--- src/rtl/player_shot_ctrl.sv ---
// Player shot controller: launches a shot from the paddle centre on a fire edge,
// moves it up once per frame, scores alien hits and enforces a cooldown between shots.
module player_shot_ctrl #(
   parameter int BULLET_W        = 4,
   parameter int BULLET_H        = 12,
   parameter int SHOT_SPEED      = 8,
   parameter int COOLDOWN_FRAMES = 10
) (
   input  logic               pixel_clk,
   input  logic               rst,
   input  logic               fsync,
   input  logic signed [11:0] hpos,
   input  logic signed [11:0] vpos,
   input  logic               fire_btn,
   input  logic signed [11:0] paddle_left,
   input  logic signed [11:0] paddle_right,
   input  logic signed [11:0] paddle_top,
   input  logic               alien_hit,
   output logic               bullet_active,
   output logic signed [11:0] bullet_left,
   output logic signed [11:0] bullet_right,
   output logic signed [11:0] bullet_top,
   output logic signed [11:0] bullet_bottom,
   output logic [7:0]         pixel [0:2],
   output logic               active,
   output logic [7:0]         hits_total
);

   typedef enum logic [1:0] {IDLE, FLYING, COOLDOWN} state_t;

   // A cooldown of zero frames still waits for one fsync before re-arming.
   localparam int CD_LIMIT = (COOLDOWN_FRAMES < 1) ? 1 : COOLDOWN_FRAMES;
   localparam logic [15:0]        CD_LAST = 16'(CD_LIMIT - 1);
   localparam logic signed [11:0] HALF_W  = 12'(BULLET_W / 2);
   localparam logic signed [11:0] W_M1    = 12'(BULLET_W - 1);
   localparam logic signed [11:0] H_FULL  = 12'(BULLET_H);
   localparam logic signed [11:0] SPEED   = 12'(SHOT_SPEED);

   state_t             state, state_n;
   logic               fire_q, fire_rise;
   logic               pending, pending_n;
   logic [15:0]        cd_count, cd_count_n;
   logic signed [11:0] left_n, right_n, top_n, bottom_n;
   logic [7:0]         hits_n;
   logic signed [11:0] paddle_sum, paddle_mid, launch_left, top_moved;

   assign fire_rise   = fire_btn & ~fire_q;
   assign paddle_sum  = paddle_left + paddle_right;
   assign paddle_mid  = paddle_sum >>> 1;
   assign launch_left = paddle_mid - HALF_W;
   assign top_moved   = bullet_top - SPEED;

   always_comb begin
      state_n    = state;
      pending_n  = pending;
      cd_count_n = cd_count;
      left_n     = bullet_left;
      right_n    = bullet_right;
      top_n      = bullet_top;
      bottom_n   = bullet_bottom;
      hits_n     = hits_total;
      case (state)
         IDLE: begin
            if (fsync && (pending || fire_rise)) begin
               state_n   = FLYING;
               pending_n = 1'b0;
               left_n    = launch_left;
               right_n   = launch_left + W_M1;
               top_n     = paddle_top - H_FULL;
               bottom_n  = paddle_top - 12'sd1;
            end else if (fire_rise) begin
               pending_n = 1'b1;
            end
         end
         FLYING: begin
            pending_n = 1'b0;
            // A hit takes precedence over the frame move in the same cycle.
            if (alien_hit) begin
               state_n    = COOLDOWN;
               cd_count_n = '0;
               if (hits_total != 8'hFF) hits_n = hits_total + 8'd1;
            end else if (fsync) begin
               if (top_moved < 12'sd0) begin
                  state_n    = COOLDOWN;
                  cd_count_n = '0;
               end else begin
                  top_n    = top_moved;
                  bottom_n = bullet_bottom - SPEED;
               end
            end
         end
         COOLDOWN: begin
            pending_n = 1'b0;
            if (fsync) begin
               if (cd_count == CD_LAST) state_n = IDLE;
               else cd_count_n = cd_count + 16'd1;
            end
         end
         default: state_n = IDLE;
      endcase
   end

   always_ff @(posedge pixel_clk) begin
      if (rst) begin
         state         <= IDLE;
         fire_q        <= 1'b0;
         pending       <= 1'b0;
         cd_count      <= '0;
         bullet_active <= 1'b0;
         bullet_left   <= '0;
         bullet_right  <= '0;
         bullet_top    <= '0;
         bullet_bottom <= '0;
         hits_total    <= '0;
      end else begin
         state         <= state_n;
         fire_q        <= fire_btn;
         pending       <= pending_n;
         cd_count      <= cd_count_n;
         bullet_active <= (state_n == FLYING);
         bullet_left   <= left_n;
         bullet_right  <= right_n;
         bullet_top    <= top_n;
         bullet_bottom <= bottom_n;
         hits_total    <= hits_n;
      end
   end

   assign active = bullet_active
                   && (hpos >= bullet_left) && (hpos <= bullet_right)
                   && (vpos >= bullet_top)  && (vpos <= bullet_bottom);

   always_comb begin
      pixel[0] = 8'h00;
      pixel[1] = active ? 8'hFF : 8'h00;
      pixel[2] = active ? 8'hFF : 8'h00;
   end

endmodule

--- config.mk ---
export PLATFORM = asap7
export DESIGN_NAME = player_shot_ctrl
export DESIGN_NICKNAME = d
export VERILOG_FILES = /design/src/rtl/player_shot_ctrl.sv
export SDC_FILE = /design/constraint.sdc
export NUM_CORES = 1
export LEC_CHECK = 0
export BUFFER_PORTS_ARGS = -buffer_cell BUFx4_ASAP7_75t_R
export CORE_MARGIN = 1.2
export CORE_UTILIZATION = 50
export CORNER = TC
export CTS_BUF_LIST = BUFx4_ASAP7_75t_R BUFx8_ASAP7_75t_R
export DETAILED_ROUTE_END_ITERATION = 8
export PLACE_DENSITY = 0.73
export SYNTH_ARGS = -nofsm -noshare
export SYNTH_HDL_FRONTEND = slang
export SYNTH_SLANG_ARGS = --single-unit
--- constraint.sdc ---
# times in ps, capacitances in fF
create_clock -name pixel_clk -period 710 [get_ports pixel_clk]
set_input_delay 71 -clock pixel_clk [delete_from_list [all_inputs] [get_ports pixel_clk]]
set_output_delay 71 -clock pixel_clk [all_outputs]
set_load 1 [all_outputs]
--- asap7_excerpts/config.mk ---
# Some lines of asap7/config.mk
# A value set with ?= is a default, which the design's own settings replace.
export DONT_USE_CELLS          = *x1p*_ASAP7* *xp*_ASAP7*
export DONT_USE_CELLS          += SDF* ICG*
export IO_PLACER_H             ?= M4
export IO_PLACER_V             ?= M5
export MIN_ROUTING_LAYER       ?= M2
export MIN_CLK_ROUTING_LAYER   ?= M4
export MAX_ROUTING_LAYER       ?= M7
--- asap7_excerpts/tech.lef ---
# Some lines of asap7/lef/asap7_tech_1x_201209.lef
LAYER M1
  TYPE ROUTING ;
  DIRECTION VERTICAL ;
  PITCH 0.036 ;
  WIDTH 0.018 ;
END M1
LAYER M2
  TYPE ROUTING ;
  DIRECTION HORIZONTAL ;
  WIDTH 0.018 ;
  PITCH 0.045 0.036 ;
END M2
LAYER M3
  TYPE ROUTING ;
  DIRECTION VERTICAL ;
  PITCH 0.036 ;
  WIDTH 0.018 ;
END M3
LAYER M4
  TYPE ROUTING ;
  DIRECTION HORIZONTAL ;
  PITCH 0.048 ;
  WIDTH 0.024 ;
END M4
LAYER M5
  TYPE ROUTING ;
  DIRECTION VERTICAL ;
  PITCH 0.048 ;
  WIDTH 0.024 ;
END M5
LAYER M6
  TYPE ROUTING ;
  DIRECTION HORIZONTAL ;
  PITCH 0.064 ;
  WIDTH 0.032 ;
END M6
LAYER M7
  TYPE ROUTING ;
  DIRECTION VERTICAL ;
  PITCH 0.064 ;
  WIDTH 0.032 ;
  TYPE ROUTING ;
  DIRECTION VERTICAL ;
END M7
# Some lines of asap7/lef/asap7sc7p5t_28_R_1x_220121a.lef
SITE asap7sc7p5t
  CLASS CORE ;
  SIZE 0.054 BY 0.270 ;
END asap7sc7p5t
--- asap7_excerpts/setRC.tcl ---
# Some lines of asap7/setRC.tcl
# kohm/um and fF/um, for estimates until the routed wires are extracted.
set_layer_rc -layer M2 -resistance 4.62311E-02 -capacitance 1.84542E-01
set_layer_rc -layer M3 -resistance 3.63251E-02 -capacitance 1.53955E-01
set_layer_rc -layer M4 -resistance 2.03083E-02 -capacitance 1.89434E-01
set_layer_rc -layer M5 -resistance 1.93005E-02 -capacitance 1.71593E-01
set_layer_rc -layer M6 -resistance 1.18619E-02 -capacitance 1.76146E-01
set_layer_rc -layer M7 -resistance 1.25311E-02 -capacitance 1.47030E-01
set_wire_rc -signal -resistance 3.23151E-02 -capacitance 1.73323E-01
set_wire_rc -clock -resistance 5.13971E-02 -capacitance 1.44549E-01
--- asap7_excerpts/cells.lib ---
/* Parts of the Liberty data used for synthesis and timing (excerpt, values as in the source).
   Cells: for some kinds of gate, the type with the most total area after synthesis of the first
   run. Some cells of the worst setup path after layout of the first run are included. Some of that
   path's arcs have their delay table, in full. Of an arc's conditions, only those that set its
   delay on the path are kept. The other tables are samples, cut to their first index points. All
   files have the units and conditions of the first. Everything else is left out. */
/* asap7/lib/NLDM/asap7sc7p5t_AO_RVT_TT_nldm_211120.lib.gz */
library (asap7sc7p5t_AO_RVT_TT_nldm_211120) {
  delay_model : table_lookup;
  capacitive_load_unit (1,ff);
  leakage_power_unit : "1pW";
  time_unit : "1ps";
  voltage_unit : "1V";
  nom_temperature : 25;
  nom_voltage : 0.7;
  operating_conditions (PVT_0P7V_25C) {
    process : 1;
    temperature : 25;
    voltage : 0.7;
  }
  lu_table_template (delay_template_7x7_x1) {
    variable_1 : input_net_transition;
    variable_2 : total_output_net_capacitance;
  }
  cell (AO21x1_ASAP7_75t_R) {
    area : 0.08748;
    leakage_power () {
      value : 121.333;
    }
    pin (Y) {
      direction : output;
      function : "(A1 * A2) + (B)";
      max_capacitance : 46.08;
    }
    pin (A1) {
      direction : input;
      capacitance : 0.556025;
    }
    pin (A2) {
      direction : input;
      capacitance : 0.57002;
    }
    pin (B) {
      direction : input;
      capacitance : 0.570737;
    }
  }
  cell (AO221x1_ASAP7_75t_R) {
    area : 0.1458;
    pin (Y) {
      direction : output;
      function : "(A1 * A2) + (B1 * B2) + (C)";
      max_capacitance : 46.08;
      timing () {
        related_pin : "C";
        timing_sense : positive_unate;
        timing_type : combinational;
        when : "(A1 * !A2 * B1 * !B2)";
        cell_fall (delay_template_7x7_x1) {
          index_1 ("5, 10, 20, 40, 80, 160, 320");
          index_2 ("0.72, 1.44, 2.88, 5.76, 11.52, 23.04, 46.08");
          values ( \
            "29.3357, 32.9187, 38.8571, 49.1869, 68.3254, 105.827, 180.539", \
            "30.5744, 34.1732, 40.1273, 50.4464, 69.597, 107.093, 181.801", \
            "33.0316, 36.6469, 42.5917, 52.9165, 72.0667, 109.566, 184.281", \
            "37.7708, 41.3825, 47.3508, 57.5929, 76.772, 114.264, 188.982", \
            "45.1711, 48.9458, 55.1423, 65.6682, 84.9871, 122.51, 197.221", \
            "55.6067, 59.6719, 66.0975, 76.8383, 96.315, 134.085, 208.878", \
            "70.2011, 74.6807, 81.5841, 92.6948, 112.337, 150.068, 225.149" \
          );
        }
      }
    }
    pin (A1) {
      direction : input;
      capacitance : 0.47191;
    }
    pin (A2) {
      direction : input;
      capacitance : 0.437606;
    }
    pin (B1) {
      direction : input;
      capacitance : 0.517836;
    }
    pin (B2) {
      direction : input;
      capacitance : 0.484954;
    }
    pin (C) {
      direction : input;
      capacitance : 0.481658;
    }
  }
}
/* asap7/lib/NLDM/asap7sc7p5t_INVBUF_RVT_TT_nldm_220122.lib.gz */
library (asap7sc7p5t_INVBUF_RVT_TT_nldm_211120) {
  cell (INVx1_ASAP7_75t_R) {
    area : 0.04374;
    leakage_power () {
      value : 51.1588;
    }
    pin (Y) {
      direction : output;
      function : "!A";
      max_capacitance : 46.08;
    }
    pin (A) {
      direction : input;
      capacitance : 0.619928;
    }
  }
}
/* asap7/lib/NLDM/asap7sc7p5t_OA_RVT_TT_nldm_211120.lib.gz */
library (asap7sc7p5t_OA_RVT_TT_nldm_211120) {
  lu_table_template (delay_template_7x7_x1) {
    variable_1 : input_net_transition;
    variable_2 : total_output_net_capacitance;
  }
  cell (OA21x2_ASAP7_75t_R) {
    area : 0.10206;
    pin (Y) {
      direction : output;
      function : "(A1 * B) + (A2 * B)";
      max_capacitance : 92.16;
      timing () {
        related_pin : "A1";
        timing_sense : positive_unate;
        timing_type : combinational;
        cell_fall (delay_template_7x7_x1) {
          index_1 ("5, 10, 20, 40, 80, 160, 320");
          index_2 ("1.44, 2.88, 5.76, 11.52, 23.04, 46.08, 92.16");
          values ( \
            "23.8591, 27.3456, 33.0815, 43.1277, 62.1637, 99.7438, 174.61", \
            "25.1168, 28.5936, 34.3381, 44.4101, 63.4601, 101.034, 175.903", \
            "27.6404, 31.1131, 36.8611, 46.9376, 66.0017, 103.549, 178.44", \
            "32.2388, 35.7356, 41.5246, 51.5884, 70.4543, 108.009, 182.874", \
            "39.1001, 42.8197, 48.804, 59.0562, 78.017, 115.582, 190.418", \
            "49.133, 53.105, 59.41, 69.9982, 89.3092, 126.96, 201.885", \
            "63.2581, 67.6833, 74.4906, 85.5832, 104.962, 142.539, 217.486" \
          );
        }
      }
    }
    pin (A1) {
      direction : input;
      capacitance : 0.554684;
    }
    pin (A2) {
      direction : input;
      capacitance : 0.584891;
    }
    pin (B) {
      direction : input;
      capacitance : 0.572654;
    }
  }
}
/* asap7/lib/NLDM/asap7sc7p5t_SEQ_RVT_TT_nldm_220123.lib */
library (asap7sc7p5t_SEQ_RVT_TT_nldm_220123) {
  power_lut_template (passive_power_template_7x1) {
    variable_1 : input_transition_time;
  }
  cell (DFFHQNx1_ASAP7_75t_R) {
    area : 0.2916;
    leakage_power () {
      value : 229.737;
    }
    pin (QN) {
      direction : output;
      function : "IQN";
      max_capacitance : 46.08;
    }
    pin (CLK) {
      direction : input;
      capacitance : 0.474736;
      internal_power () {
        when : "(!D * !QN)";
        fall_power (passive_power_template_7x1) {
          index_1 ("5, 10, 20");
          values ( \
            "0.573837, 0.570405, 0.564506" \
          );
        }
      }
    }
    pin (D) {
      direction : input;
      capacitance : 0.558822;
    }
    ff (IQN,IQNN) {
      clocked_on : "CLK";
      next_state : "!D";
    }
  }
}
/* asap7/lib/NLDM/asap7sc7p5t_SIMPLE_RVT_TT_nldm_211120.lib.gz */
library (asap7sc7p5t_SIMPLE_RVT_TT_nldm_211120) {
  lu_table_template (delay_template_7x7_x1) {
    variable_1 : input_net_transition;
    variable_2 : total_output_net_capacitance;
  }
  cell (AND3x1_ASAP7_75t_R) {
    area : 0.08748;
    leakage_power () {
      value : 100.76;
    }
    pin (Y) {
      direction : output;
      function : "(A * B * C)";
      max_capacitance : 46.08;
    }
    pin (A) {
      direction : input;
      capacitance : 0.589755;
    }
    pin (B) {
      direction : input;
      capacitance : 0.553015;
    }
    pin (C) {
      direction : input;
      capacitance : 0.55229;
    }
  }
  cell (MAJx2_ASAP7_75t_R) {
    area : 0.13122;
    pin (Y) {
      direction : output;
      function : "(A * B) + (A * C) + (B * C)";
      max_capacitance : 92.16;
      timing () {
        related_pin : "C";
        timing_sense : positive_unate;
        timing_type : combinational;
        when : "(!A * B)";
        cell_fall (delay_template_7x7_x1) {
          index_1 ("5, 10, 20, 40, 80, 160, 320");
          index_2 ("1.44, 2.88, 5.76, 11.52, 23.04, 46.08, 92.16");
          values ( \
            "27.1026, 30.654, 36.5086, 46.7065, 65.8418, 103.434, 178.365", \
            "28.7274, 32.2831, 38.1369, 48.3379, 67.4714, 105.066, 179.999", \
            "31.6061, 35.1627, 41.0159, 51.2183, 70.3566, 107.958, 182.889", \
            "36.8218, 40.3671, 46.2383, 56.4334, 75.5673, 113.171, 188.101", \
            "44.6411, 48.3506, 54.463, 64.8294, 84.0649, 121.66, 196.604", \
            "55.4399, 59.5234, 65.8787, 76.5576, 95.9765, 133.694, 208.677", \
            "70.453, 75.0153, 81.9651, 93.1067, 112.764, 150.518, 225.639" \
          );
        }
      }
    }
    pin (A) {
      direction : input;
      capacitance : 0.597618;
    }
    pin (B) {
      direction : input;
      capacitance : 1.12771;
    }
    pin (C) {
      direction : input;
      capacitance : 0.95901;
    }
  }
  cell (XNOR2x2_ASAP7_75t_R) {
    area : 0.16038;
    leakage_power () {
      value : 236.537;
    }
    pin (Y) {
      direction : output;
      function : "(A * B) + (!A * !B)";
      max_capacitance : 92.16;
    }
    pin (A) {
      direction : input;
      capacitance : 0.972655;
    }
    pin (B) {
      direction : input;
      capacitance : 0.940348;
    }
  }
}
==> Word level (Yosys, flattened, before mapping) <==
Cells that the tools add are included.
{ "totals": {"in_bits": 65, "word_cells": 83, "regBits": 77} }
{ "op_classes": {"magnitude_cmp": 5, "mux": 27, "bitwise": 2, "eq_ne": 14, "addsub": 9, "reduce_logical": 16} }
{ "ops": {"columns": ["operator", "n"], "rows": [
  ["12-bit two-way mux", 8],
  ["16-bit two-way mux", 5],
  ["12-bit case mux with 2 select lines", 2],
  ["12-bit by 5-bit subtractor with 12-bit output (second input constant)", 3],
  ["16-bit case mux with 2 select lines", 1],
  ["12-bit greater-or-equal comparator", 2],
  ["12-bit <= comparator", 2],
  ["16-bit by 1-bit adder with 16-bit output (second input constant)", 1],
  ["16-bit by 4-bit equality test with 1-bit output (second input constant)", 1],
  ["12-bit adder", 1],
  ["12-bit by 3-bit adder with 12-bit output (second input constant)", 1],
  ["12-bit by 1-bit < comparator with 1-bit output (second input constant)", 1],
  ["2-bit two-way mux", 6],
  ["2-bit != test (second input constant)", 6],
  ["11-bit by 3-bit subtractor with 12-bit output (second input constant)", 1],
  ["12-bit by 2-bit subtractor with 12-bit output (second input constant)", 1],
  ["5-bit AND reduction", 2],
  ["3-bit != test (second input constant)", 3],
  ["8-bit by 1-bit adder with 8-bit output (second input constant)", 1],
  ["8-bit two-way mux", 1],
  ["8-bit != test (second input constant)", 1],
  ["2-bit case mux with 3 select lines", 1],
  ["2-bit nonzero test", 3],
  ["1-bit logical AND", 5],
  ["other kinds (11)", 14]
]} }

==> Logic depth before layout (Yosys ltp) <==
Gate-level depths: netlist of the first run.
{ "depth": {"depth_word": 7, "mapped_depth": 14, "depth_no_buf": 14} }

==> Worst setup path before layout of the first run <==
Ideal clock, no wire load.
{ "synth_path": {"path_type": "in2reg", "startpoint": "input port paddle_right[1]", "endpoint": "register bullet_right[10]", "arrival_ps": 465.8, "cell_stages": 13, "required_time_ps": 689.8, "setup_slack_ps": 223.9, "n_path_buf": 0, "cell_sequence": "INVx1 FAx1 XNOR2x1 XNOR2x2 OR5x1 NOR2x1 AND3x4 NAND3x2 NOR2x1 XNOR2x2 AO21x1 FAx1 OA211x2"} }
{ "synth_between": {"elab_chain_cells": 3} }
{ "synth_lines": {"columns": ["element", "line_no", "source"], "rows": [
  ["start, declared", "16", "input logic signed [11:0] paddle_right,"],
  ["12-bit adder", "48", "assign paddle_sum = paddle_left + paddle_right;"],
  ["11-bit by 3-bit subtractor with 12-bit output", "50", "assign launch_left = paddle_mid - HALF_W;"],
  ["12-bit by 3-bit adder with 12-bit output", "68", "right_n = launch_left + W_M1;"],
  ["end signal, assigned", "122", "bullet_right <= right_n;"],
  ["end, declared", "21", "output logic signed [11:0] bullet_right,"]
]} }
No other way between the ends.
A chain may end at the register's enable or synchronous reset.

==> Cells and area after synthesis of the first run, for the excerpt's cell types <==
{ "synth_cell_usage": {"columns": ["cell", "n", "total_area_um2"], "rows": [
  ["DFFHQNx1", 76, 22.162],
  ["XNOR2x2", 38, 6.094],
  ["AO21x1", 59, 5.161],
  ["AND3x1", 50, 4.374],
  ["INVx1", 87, 3.805],
  ["OA21x2", 21, 2.143],
  ["AO221x1", 13, 1.895],
  ["MAJx2", 12, 1.575],
  ["other types (35)", 379, 41.393],
  ["all cells", 735, 88.603]
]} }

==> Worst setup path after layout of the first run, arc by arc <==
Extracted parasitics: loads include the wires, and delays are computed at the effective capacitance, not at the whole load.
{ "layout_path_start": {"path_type": "reg2out", "launch_clock_arrival_ps": 63.8} }
{ "layout_arcs": {"columns": ["cell", "pins", "edge_in_out", "wire_delay_in_ps", "in_slew_ps", "fanout", "output_load_fF", "arc_delay_ps"], "rows": [
  ["DFFHQNx1", "CLK -> QN", "rise -> fall", 0.0, 25.6, 3, 2.50, 63.2],
  ["OA31x2", "A3 -> Y", "fall -> fall", 0.2, 33.0, 1, 0.69, 29.2],
  ["AO221x1", "C -> Y", "fall -> fall", 0.1, 10.8, 1, 0.44, 29.3],
  ["AO22x1", "B1 -> Y", "fall -> fall", 0.0, 10.1, 1, 1.14, 28.0],
  ["MAJx2", "C -> Y", "fall -> fall", 0.1, 14.2, 1, 1.06, 29.0],
  ["MAJx2", "C -> Y", "fall -> fall", 0.1, 10.9, 1, 0.93, 27.7],
  ["OA21x2", "A1 -> Y", "fall -> fall", 0.1, 10.5, 1, 0.90, 23.9],
  ["OA222x2", "B1 -> Y", "fall -> fall", 0.1, 9.4, 1, 0.60, 29.0],
  ["AO221x1", "C -> Y", "fall -> fall", 0.0, 10.7, 1, 0.55, 29.9],
  ["OA211x2", "B -> Y", "fall -> fall", 0.1, 10.9, 17, 9.99, 54.7],
  ["BUFx4", "A -> Y", "fall -> fall", 1.3, 46.7, 1, 1.26, 38.9]
]} }
{ "layout_capture": {"arrival_ps": 448.9, "required_time_ps": 639.0, "setup_slack_ps": 190.1} }

==> results of run 1 <==
## area by class of cell
cell class	count	area, sq um
clock buffers	10	1.09
inverters	88	3.86
well taps	96	2.80
flip-flops and latches	76	22.2
repair buffers	141	14.4
fillers	955	67.4
clock inverters	5	0.452
multi-input cells	521	58.9
tie cells	8	0.350
## flip-flops by register name, indices dropped and copies added (netlist names)
signal,count
state,2
bullet_bottom,12
pending,1
bullet_left,12
cd_count,16
fire_q,1
bullet_top,12
bullet_right,12
hits_total,8
## power by group
| part | total, mW | internal [mW] | switching (mW) |
|---|---|---|---|
| Sequential | 0.152 | 0.141 | 0.0111 |
| Clock | 0.0792 | 0.0311 | 0.0481 |
| Combinational | 0.168 | 0.0932 | 0.0751 |
| Total | 0.400 | 0.265 | 0.134 |
## logic make-up (layout without fill, tap and decap cells)
| logic type | Yosys count | count (layout) |
|---|---|---|
| AO/OA/AOI/OAI | 208 | 208 |
| XOR/XNOR | 67 | 67 |
| adder cells (fa/ha/maj) | 14 | 14 |
| buffers and inverters | 137 | 244 |
| flip-flops | 76 | 76 |
| other | 1 | 8 |
| AND/OR/NAND/NOR | 232 | 232 |
## cells in the mapped netlist (all sizes together), types with 6 or more instances
| master | n |
|---|---|
| DFFHQN | 76 |
| XNOR2 | 40 |
| AO221 | 13 |
| BUF | 49 |
| OR2 | 32 |
| NOR2 | 16 |
| OA22 | 8 |
| AO21 | 59 |
| AO32 | 7 |
| OR4 | 7 |
| AND4 | 14 |
| AND3 | 51 |
| AOI211 | 6 |
| AND2 | 27 |
| NAND2 | 40 |
| MAJ | 12 |
| AOI21 | 16 |
| OA21 | 21 |
| INV | 88 |
| AO22 | 19 |
| XOR2 | 27 |
| OAI21 | 16 |
| OR3 | 32 |
| OA211 | 31 |
## through the flow
step	hold WS, ps	setup slack, ps	total power [mW]	area, sq um	util
4_1_cts	33.7	187	0.401	104	0.607
3_5_place_dp	69.0	181	0.326	102	0.598
3_3_place_gp	69.1	187	0.324	102	0.597
6_report	36.1	190	0.400	104	0.607
5_1_grt	31.2	174	0.413	104	0.607
2_1_floorplan	66.3	224	0.284	88.9	-
## per-layer routing
layer,routed length [microns],vias up,share of wire,track usage
M1,-,2766,-,-
M2,739,3657,0.37,0.212
M4,194,88,0.098,0.0299
M5,76,0,0.038,0.0263
M7,0,-,0,0
M3,976,393,0.49,0.200
M6,0,0,0,0
## worst max path at each step
stage | start | end | slack (ps) | cells past startpoint
final | bullet_left[0]$_SDFFE_PP0P_ | pixel[0] | 190 | 10
after global routing | bullet_left[0]$_SDFFE_PP0P_ | pixel[11] | 174 | 10
after CTS | bullet_left[0]$_SDFFE_PP0P_ | pixel[14] | 187 | 10
after detailed placement | paddle_right[1] | bullet_right[10]$_SDFFE_PP0P_ | 181 | 14
after global placement | paddle_right[1] | bullet_right[10]$_SDFFE_PP0P_ | 187 | 14
after floorplan | paddle_right[1] | bullet_right[10]$_SDFFE_PP0P_ | 224 | 13
## worst max-delay path: stages, from the launching register on
cell,delay (ps)
DFFHQNx1,63
OA31x2,29
AO221x1,29
AO22x1,28
MAJx2,29
MAJx2,28
OA21x2,24
OA222x2,29
AO221x1,30
OA211x2,55
BUFx4,39
==> results.cfg, run 1 <==
[worst_hold_path]
hold_start = fire_btn
hold_end = fire_q$_SDFF_PP0_
whs_path_depth = 2
hold_class = input port to flop

[global_route]
gr-usage-all-layers = 0.0969
grt_pass1_wl_microns = 3130
grt_max_degree = 30
grt_pass1_vias = 6413
grt-ovfl-total = 0

[synthesis]
yosysWarnings = 1
synth_top_flop_cell = DFFHQNx1
synth_compound_area_frac = 0.277
synthTopCellsByArea = DFFHQNx1 (25%), XNOR2x2 (6.9%), AO21x1 (5.8%)
syn_area_sq_um = 88.6
synthXorXnorAreaFrac = 0.122
synthAdderAreaFrac = 0.0224
syn_inst = 735
synthArstFlopShare = 0
synth_seq_cells = 76
synthSimpleGateAreaFrac = 0.244
syn_avg_cell_area_sq_um = 0.121
synth_cell_type_count = 43
synth_top_area_share = 0.250
synth_comb_area_leader = compound AO/OA/AOI/OAI gates
ys_seq_area_frac = 0.250
yosysTopAreaCell = DFFHQNx1

[setup_path]
reg2reg_to = bullet_bottom[7]$_SDFFE_PP0P_
critical_path.startpoint_type = flop
worstPathRequired_ps = 639
critPathMaxFanout = 17
endpoint_kind = output port
rr_startpoint = state[1]$_SDFF_PP0_
worstRegToRegCells = 8
rrSetupSlack_ps = 237
worst-setup-path-type = flop to output port
arrival_ps = 449

[die]
io_pins = 147
core_region_area_sq_um = 171
num_rows = 48
die-height_microns = 15.7
die_w_microns = 15.7
start_util = 0.517
die-area_sq_um = 247

[drt]
ant_nets = 0
wl_per_cell_microns = 2.10
drt-total-wl_microns = 1990
drc = 0
dr.pass1.iters = 4
routed_via_density = 7.31
vias = 6904
first_iter_violations = 190

[placement]
io_buffers = 138
dp_hpwl_microns = 1600
place_inst = 930
gp_congestion = 0.574

[clock_network]
cts_resized = 0
htreeDepth = 3
numCtsBuffers = 9
cts_setup_buffers = 0
cts_hold_buffers = 0
clk_pin_slew_worst_paths_ps = 26
clockBufferDepth = 2
insertion_delay_ps = 65
root_buffer = BUFx4
cts.sink_count = 76
cts_tree = built

[timing]
setup_viol_count_final = 0
worst_pin_slew_ps = 138
period_needed_ps = 520
hold_viol = 0
achievable-frequency_mhz = 1920
maxSlewViolCount = 0
rsz0062_at_grt = false
setup_tns_ps = 0
skew_ps = 4.19
slew_headroom = 0.568
fin_crit_sh = 0.732

[layout]
drive_above_1_share = 0.432
post_layout_nonfiller_instances = 945
syn2layout_area_growth_pct = 17.4
n_antenna_cell = 0
mostFrequentLayoutCells = BUFx4 (147), INVx1 (87), DFFHQNx1 (76)
layout_commonest_cell = BUFx4
fin_nets = 912

[flow_run]
maxCapViolations = 0

[pwr]
peakVddDrop_mv = 1.21
powerDensity_nw_per_um2 = 3840
p_leak_nw = 95.9

[status]
outcome = complete, no violations
(Power assumes the default switching activity.)
==> run 2, diff against run 1 <==
PLACE_DENSITY = 0.76   (was 0.73)
clock period = 420 ps   (was 710 ps; I/O delays follow)
==> run 2 against run 1 <==
  * The run now ends with setup timing unresolved
  * Sequential power is 67% higher
  * Clock power up 74%
  * Global-route usage rose by 0.41 points
  * Largest cell class unchanged
  * Highest routed layer unchanged
==> results.cfg, run 2 (synthesis results as in run 1) <==
[die]
die_w_microns = 15.7
die-area_sq_um = 247
start_util = 0.517
core_region_area_sq_um = 171
die-height_microns = 15.7
num_rows = 48
io_pins = 147

[clock_network]
cts_hold_buffers = 0
root_buffer = BUFx4
cts_tree = built
clockBufferDepth = 2
numCtsBuffers = 9
htreeDepth = 3
clk_pin_slew_worst_paths_ps = 27
insertion_delay_ps = 64
cts.sink_count = 76

[timing]
setup_viol_count_final = 17
worst_pin_slew_ps = 101
rsz0062_at_grt = true
setup_ws_ps = -64.5
fin_crit_sh = 1.15
maxSlewViolCount = 0
hold_viol = 0
period_needed_ps = 485
setup_tns_ps = -1034
slew_headroom = 0.684
holdWs_ps = 5.24
achievable-frequency_mhz = 2060
skew_ps = 4.32

[layout]
syn2layout_area_growth_pct = 23.2
fill_cells = 940
multiInputGateArea_sq_um = 59.2
mostFrequentLayoutCells = BUFx4 (142), INVx1 (85), DFFHQNx1 (76)
drive_above_1_share = 0.469
layout_commonest_cell = BUFx4
regArea_sq_um = 22.2
n_antenna_cell = 0
top_register = cd_count
fin_nets = 963
final_core_util = 0.636
largest_reg_flops = 16

[setup_path]
rr_startpoint = cd_count[0]$_SDFFE_PP0P_
worstPathRequired_ps = 378
worstRegToRegCells = 9
critical_path.startpoint_type = flop
endpoint_kind = output port
worst-setup-path-type = flop to output port
arrival_ps = 443
rrSetupSlack_ps = 20
startpoint = bullet_left[0]$_SDFFE_PP0P_
reg2reg_to = cd_count[15]$_SDFFE_PP0P_
critPathMaxFanout = 8

[pwr]
powerDensity_nw_per_um2 = 6470
p_leak_nw = 105
finalPower_mw = 0.707
peakVddDrop_mv = 2.53

[worst_hold_path]
hold_class = input port to flop
hold_start = fire_btn
whs_path_depth = 2
hold_end = fire_q$_SDFF_PP0_

[drt]
dr.pass1.iters = 4
drt-total-wl_microns = 2100
ant_nets = 0
first_iter_violations = 147
drc = 0
vias = 7456
routed_via_density = 7.48
wl_per_cell_microns = 2.10

[status]
failed_checks = setup timing
outcome = finished with violations

[global_route]
grt-ovfl-total = 0
gr-usage-all-layers = 0.101
grt_max_degree = 39
grt_pass1_vias = 6932
grt_pass1_wl_microns = 3290

[flow_run]
maxCapViolations = 0

[placement]
io_buffers = 138
dp_hpwl_microns = 1680
gp_congestion = 0.601
pre_cts_ws_ps = -43.0
-- run 2: area by class of cell --
type	count	share of cell area
clock buffer	10	0.00935
clock inverter	6	0.00548
inverter	88	0.0358
multi-input combinational	523	0.543
sequential	76	0.203
tap	96	0.0257
tie	8	0.00321
timing repair buffer	190	0.175
-- run 2: report_power, final --
part           switching, mW  internal [mW]  total [mW]
Clock                 0.0863         0.0514       0.138
Sequential            0.0158          0.238       0.254
Combinational          0.137          0.177       0.315
-- run 2: critical path, stage by stage, from the launching register on --
cell	delay, ps
DFFHQNx1	64
OA31x2	29
AO221x1	31
AO22x2	28
MAJx2	28
MAJx2	28
OA21x2	24
OA222x2	29
AO221x1	35
OA211x2	48
BUFx4	33
-- run 2: per-layer routing --
layer / vias up / GRT usage / wire length (microns) / part of all wire
M1: 2875 / - / - / -
M2: 3995 / 0.215 / 753 / 0.36
M3: 495 / 0.215 / 1040 / 0.50
M4: 91 / 0.0289 / 214 / 0.10
M5: 0 / 0.0276 / 86 / 0.041
M6: 0 / 0 / 0 / 0
M7: - / 0 / 0 / 0
-- run 2: worst max-delay path by stage --
stage / cells after the start / endpoint / slack (ps)
after detailed placement: 14 / bullet_right[10]$_SDFFE_PP0P_ / -43
after global routing: 10 / pixel[6] / -79
after floorplan: 13 / bullet_right[10]$_SDFFE_PP0P_ / -27
final: 10 / pixel[6] / -65
after global placement: 14 / bullet_right[10]$_SDFFE_PP0P_ / -37
after CTS: 10 / pixel[1] / -67
-- run 2: metrics by stage --
step / area [sq um] / instances
3_3_place_gp: 107 / 979
2_1_floorplan: 89.0 / 742
3_5_place_dp: 107 / 979
6_report: 109 / 997
4_1_cts: 109 / 997
5_1_grt: 109 / 997
-- run 2: what timing repair did --
| item | in CTS | in global routing |
|---|---|---|
| setup endpoints to repair | 17 | 17 |
| setup buffers | 0 | 0 |
| pin swaps | 3 | 1 |
| gates resized for setup | 11 | 2 |
| cloned | 2 | 0 |
| endpoints found under the hold margin | 0 | 0 |
==> run 3, diff against run 2 <==
ABC_AREA = 1   (was unset)
PLACE_DENSITY = 0.75   (was 0.76)
==> run 3 against run 2 <==
  * Worst hold slack improved by 4.0 ps
  * Design area increased by 6.3%
  * Wire length shrank 4.0%
  * Combinational power rose by 7.3%
  * Total power rose by 3.9%
  * Non-clock buffer count fell by 7
  * Via count is 0.71% lower
  * The run still ends with setup timing unresolved
  * Flip-flop and latch count did not move
  * Highest routed layer unchanged
==> results.cfg, run 3 <==
[timing]
achievable-frequency_mhz = 2270
holdWs_ps = 9.23
setup_ws_ps = -20.5
rsz0062_at_grt = true
skew_ps = 5.06
fin_crit_sh = 1.05
hold_viol = 0
setup_tns_ps = -295
worst_pin_slew_ps = 166
period_needed_ps = 441
slew_headroom = 0.483
maxSlewViolCount = 0
setup_viol_count_final = 17

[drt]
dr.pass1.iters = 4
drc = 0
vias = 7403
drt-m2-wl_microns = 769
top_layer = M5
wl_m4_microns = 218
dr_wl_m3_microns = 950
drt-total-wl_microns = 2010
wl_per_cell_microns = 1.81
ant_nets = 0
first_iter_violations = 88
routed_via_density = 6.66

[synthesis]
yosysWarnings = 1
synth_commonest_cells = INVx1 (147), NAND2x1 (79), DFFHQNx1 (76), NOR2x1 (76), AOI21x1 (51)
syn_avg_cell_area_sq_um = 0.113
synthAdderAreaFrac = 0.0179
yosysTopAreaCell = DFFHQNx1
synthSimpleGateAreaFrac = 0.258
ys_seq_area_frac = 0.231
synth_top_flop_cell = DFFHQNx1
synthTopCellsByArea = DFFHQNx1 (23%), XOR2x2 (7.9%), NAND2x1 (7.2%)
synth_comb_area_leader = compound AO/OA/AOI/OAI gates
synthArstFlopShare = 0
synth_seq_cells = 76
synthXorXnorAreaFrac = 0.104
synth_cell_type_count = 44
syn_inst = 849
synth_top_area_share = 0.231
synth_compound_area_frac = 0.281
syn_area_sq_um = 95.9
synth_most_common_cell = INVx1

[die]
num_rows = 50
core_region_area_sq_um = 186
die-height_microns = 16.2
die-area_sq_um = 264
die_w_microns = 16.2
start_util = 0.516
io_pins = 147

[pwr]
pwr-share-clk = 0.189
peakVddDrop_mv = 2.01
switchingPower_mw = 0.265
power_switching_share = 0.361
finalPower_mw = 0.734
powerDensity_nw_per_um2 = 6330
p_seq_frac = 0.350
internal-power_mw = 0.469
p_comb_frac = 0.461
p_leak_nw = 108

[setup_path]
endpoint_kind = output port
slowest_delay_ps = 60
worstPathRequired_ps = 378
arrival_ps = 399
cpMaxStageDelayCell = DFFHQNx1
worst-setup-path-type = flop to output port
crit_buf_inv = 2
path_delay_family = simple AND/OR/NAND/NOR gates
critical_path.startpoint_type = flop
worstPathCellList = BUFx3 > NAND2x2 > NAND2x1 > OR3x1 > OR3x1 > OAI21x1 > AOI21x1 > OAI21x1 > AOI21x1 > NAND2x2 > NOR3x2 > BUFx4
critPathMaxFanout = 5

[layout]
fill_cells = 1114
post_layout_nonfiller_instances = 1112
drive_above_1_share = 0.383
regArea_sq_um = 22.2
n_antenna_cell = 0
fin_nets = 1074
top_register = cd_count
syn2layout_area_growth_pct = 21.0
largest_reg_flops = 16
mostFrequentLayoutCells = INVx1 (146), BUFx4 (146), NAND2x1 (77)
final_area_sq_um = 116
multiInputGateArea_sq_um = 64.0

[placement]
io_buffers = 138
dp_hpwl_microns = 1660
place_area_sq_um = 113
gp_congestion = 0.567
place_inst = 1091

[flow_run]
maxCapViolations = 0

[global_route]
grt-ovfl-total = 0
grt_pass1_wl_microns = 3210
grt_max_degree = 35
gr-usage-all-layers = 0.0933
grt_pass1_vias = 6923

[clock_network]
htreeDepth = 3
cts_tree = built
numCtsBuffers = 9
clk_pin_slew_worst_paths_ps = 25
cts.sink_count = 76
insertion_delay_ps = 65
root_buffer = BUFx4
clockBufferDepth = 2

[status]
outcome = finished with violations
failed_checks = setup timing

[worst_hold_path]
hold_class = input port to flop
run 3: changes by cell type after synthesis, sizes merged, moves of 12 or more:
cell   change
OR2       -29
AND2      +12
INV       +64
XOR2      +21
AND3      -25
AOI21     +35
OR3       -24
OAI21     +20
OA21      +23
NOR2      +62
OA211     -27
XNOR2     -26
NAND2     +49
run 3: per-stage QoR:
stage	utilization	worst slack, ps
2_1_floorplan	-	2.39
3_3_place_gp	0.610	-10.9
3_5_place_dp	0.610	-17.2
4_1_cts	0.623	-19.1
5_1_grt	0.624	-37.8
6_report	0.624	-20.5
run 3: cell families (layout without fill, tap and decap cells):
| group | count (synthesis) | count (layout) |
|---|---|---|
| flops | 76 | 76 |
| xor+xnor | 62 | 62 |
| compound gates | 238 | 238 |
| other cells | 1 | 8 |
| buf+inv | 197 | 351 |
| simple gates | 263 | 265 |
| fa+ha+maj | 12 | 12 |
run 3: per-layer routing:
layer  vias up  global-route usage
M7           -                   0
M3         381               0.188
M4          72              0.0286
M5           0              0.0282
M6           0                   0
M1        3051                   -
M2        3899               0.208
run 3: final timing paths:
path                                               startpoint                         end  slack (ps)  depth (start not counted)
worst max register to register     bullet_top[3]$_SDFFE_PP0P_  bullet_top[3]$_SDFFE_PP0P_          56                         11
worst max-delay path            bullet_bottom[7]$_SDFFE_PP0P_                    pixel[1]         -21                         12
worst min register to register     hits_total[5]$_SDFFE_PP0P_  hits_total[5]$_SDFFE_PP0P_          60                          1
worst min-delay path                            paddle_top[1]  bullet_top[1]$_SDFFE_PP0P_           9                          2
run 3: final cells by class:
cell class | count | area share
tie | 8 | 0.00302
inverter | 152 | 0.0584
timing repair buffer | 183 | 0.156
sequential | 76 | 0.191
clock inverter | 4 | 0.00239
clock buffer | 12 | 0.0118
tap | 100 | 0.0251
multi-input combinational | 577 | 0.552
run 3: worst register-to-register path, stage by stage (launching register included):
cell	delay (ps)
DFFHQNx1	57
AND3x2	37
NAND2x2	15
NOR2x2	17
AND2x4	26
AND3x4	29
XOR2x1	31
AOI21x1	15
AOI21x1	20
BUFx3	46
OA21x2	41
OA21x2	22
run 3: timing repair:
action	4_1_cts	5_1_grt
gates cloned	2	0
pin swaps	2	0
hold endpoints to repair	0	1
resized for setup	5	4
setup buffers	2	0
hold buffers	0	1
setup endpoints to repair	17	17
run 3: power by group through the flow:
stage                     Sequential (mW)  Combinational, mW  Clock (mW)
after floorplan                     0.264              0.251           0
after detailed placement            0.266              0.336           0
final                               0.257              0.338       0.139
after global routing                0.258              0.355       0.147
after global placement              0.266              0.334           0
after CTS                           0.256              0.339       0.140
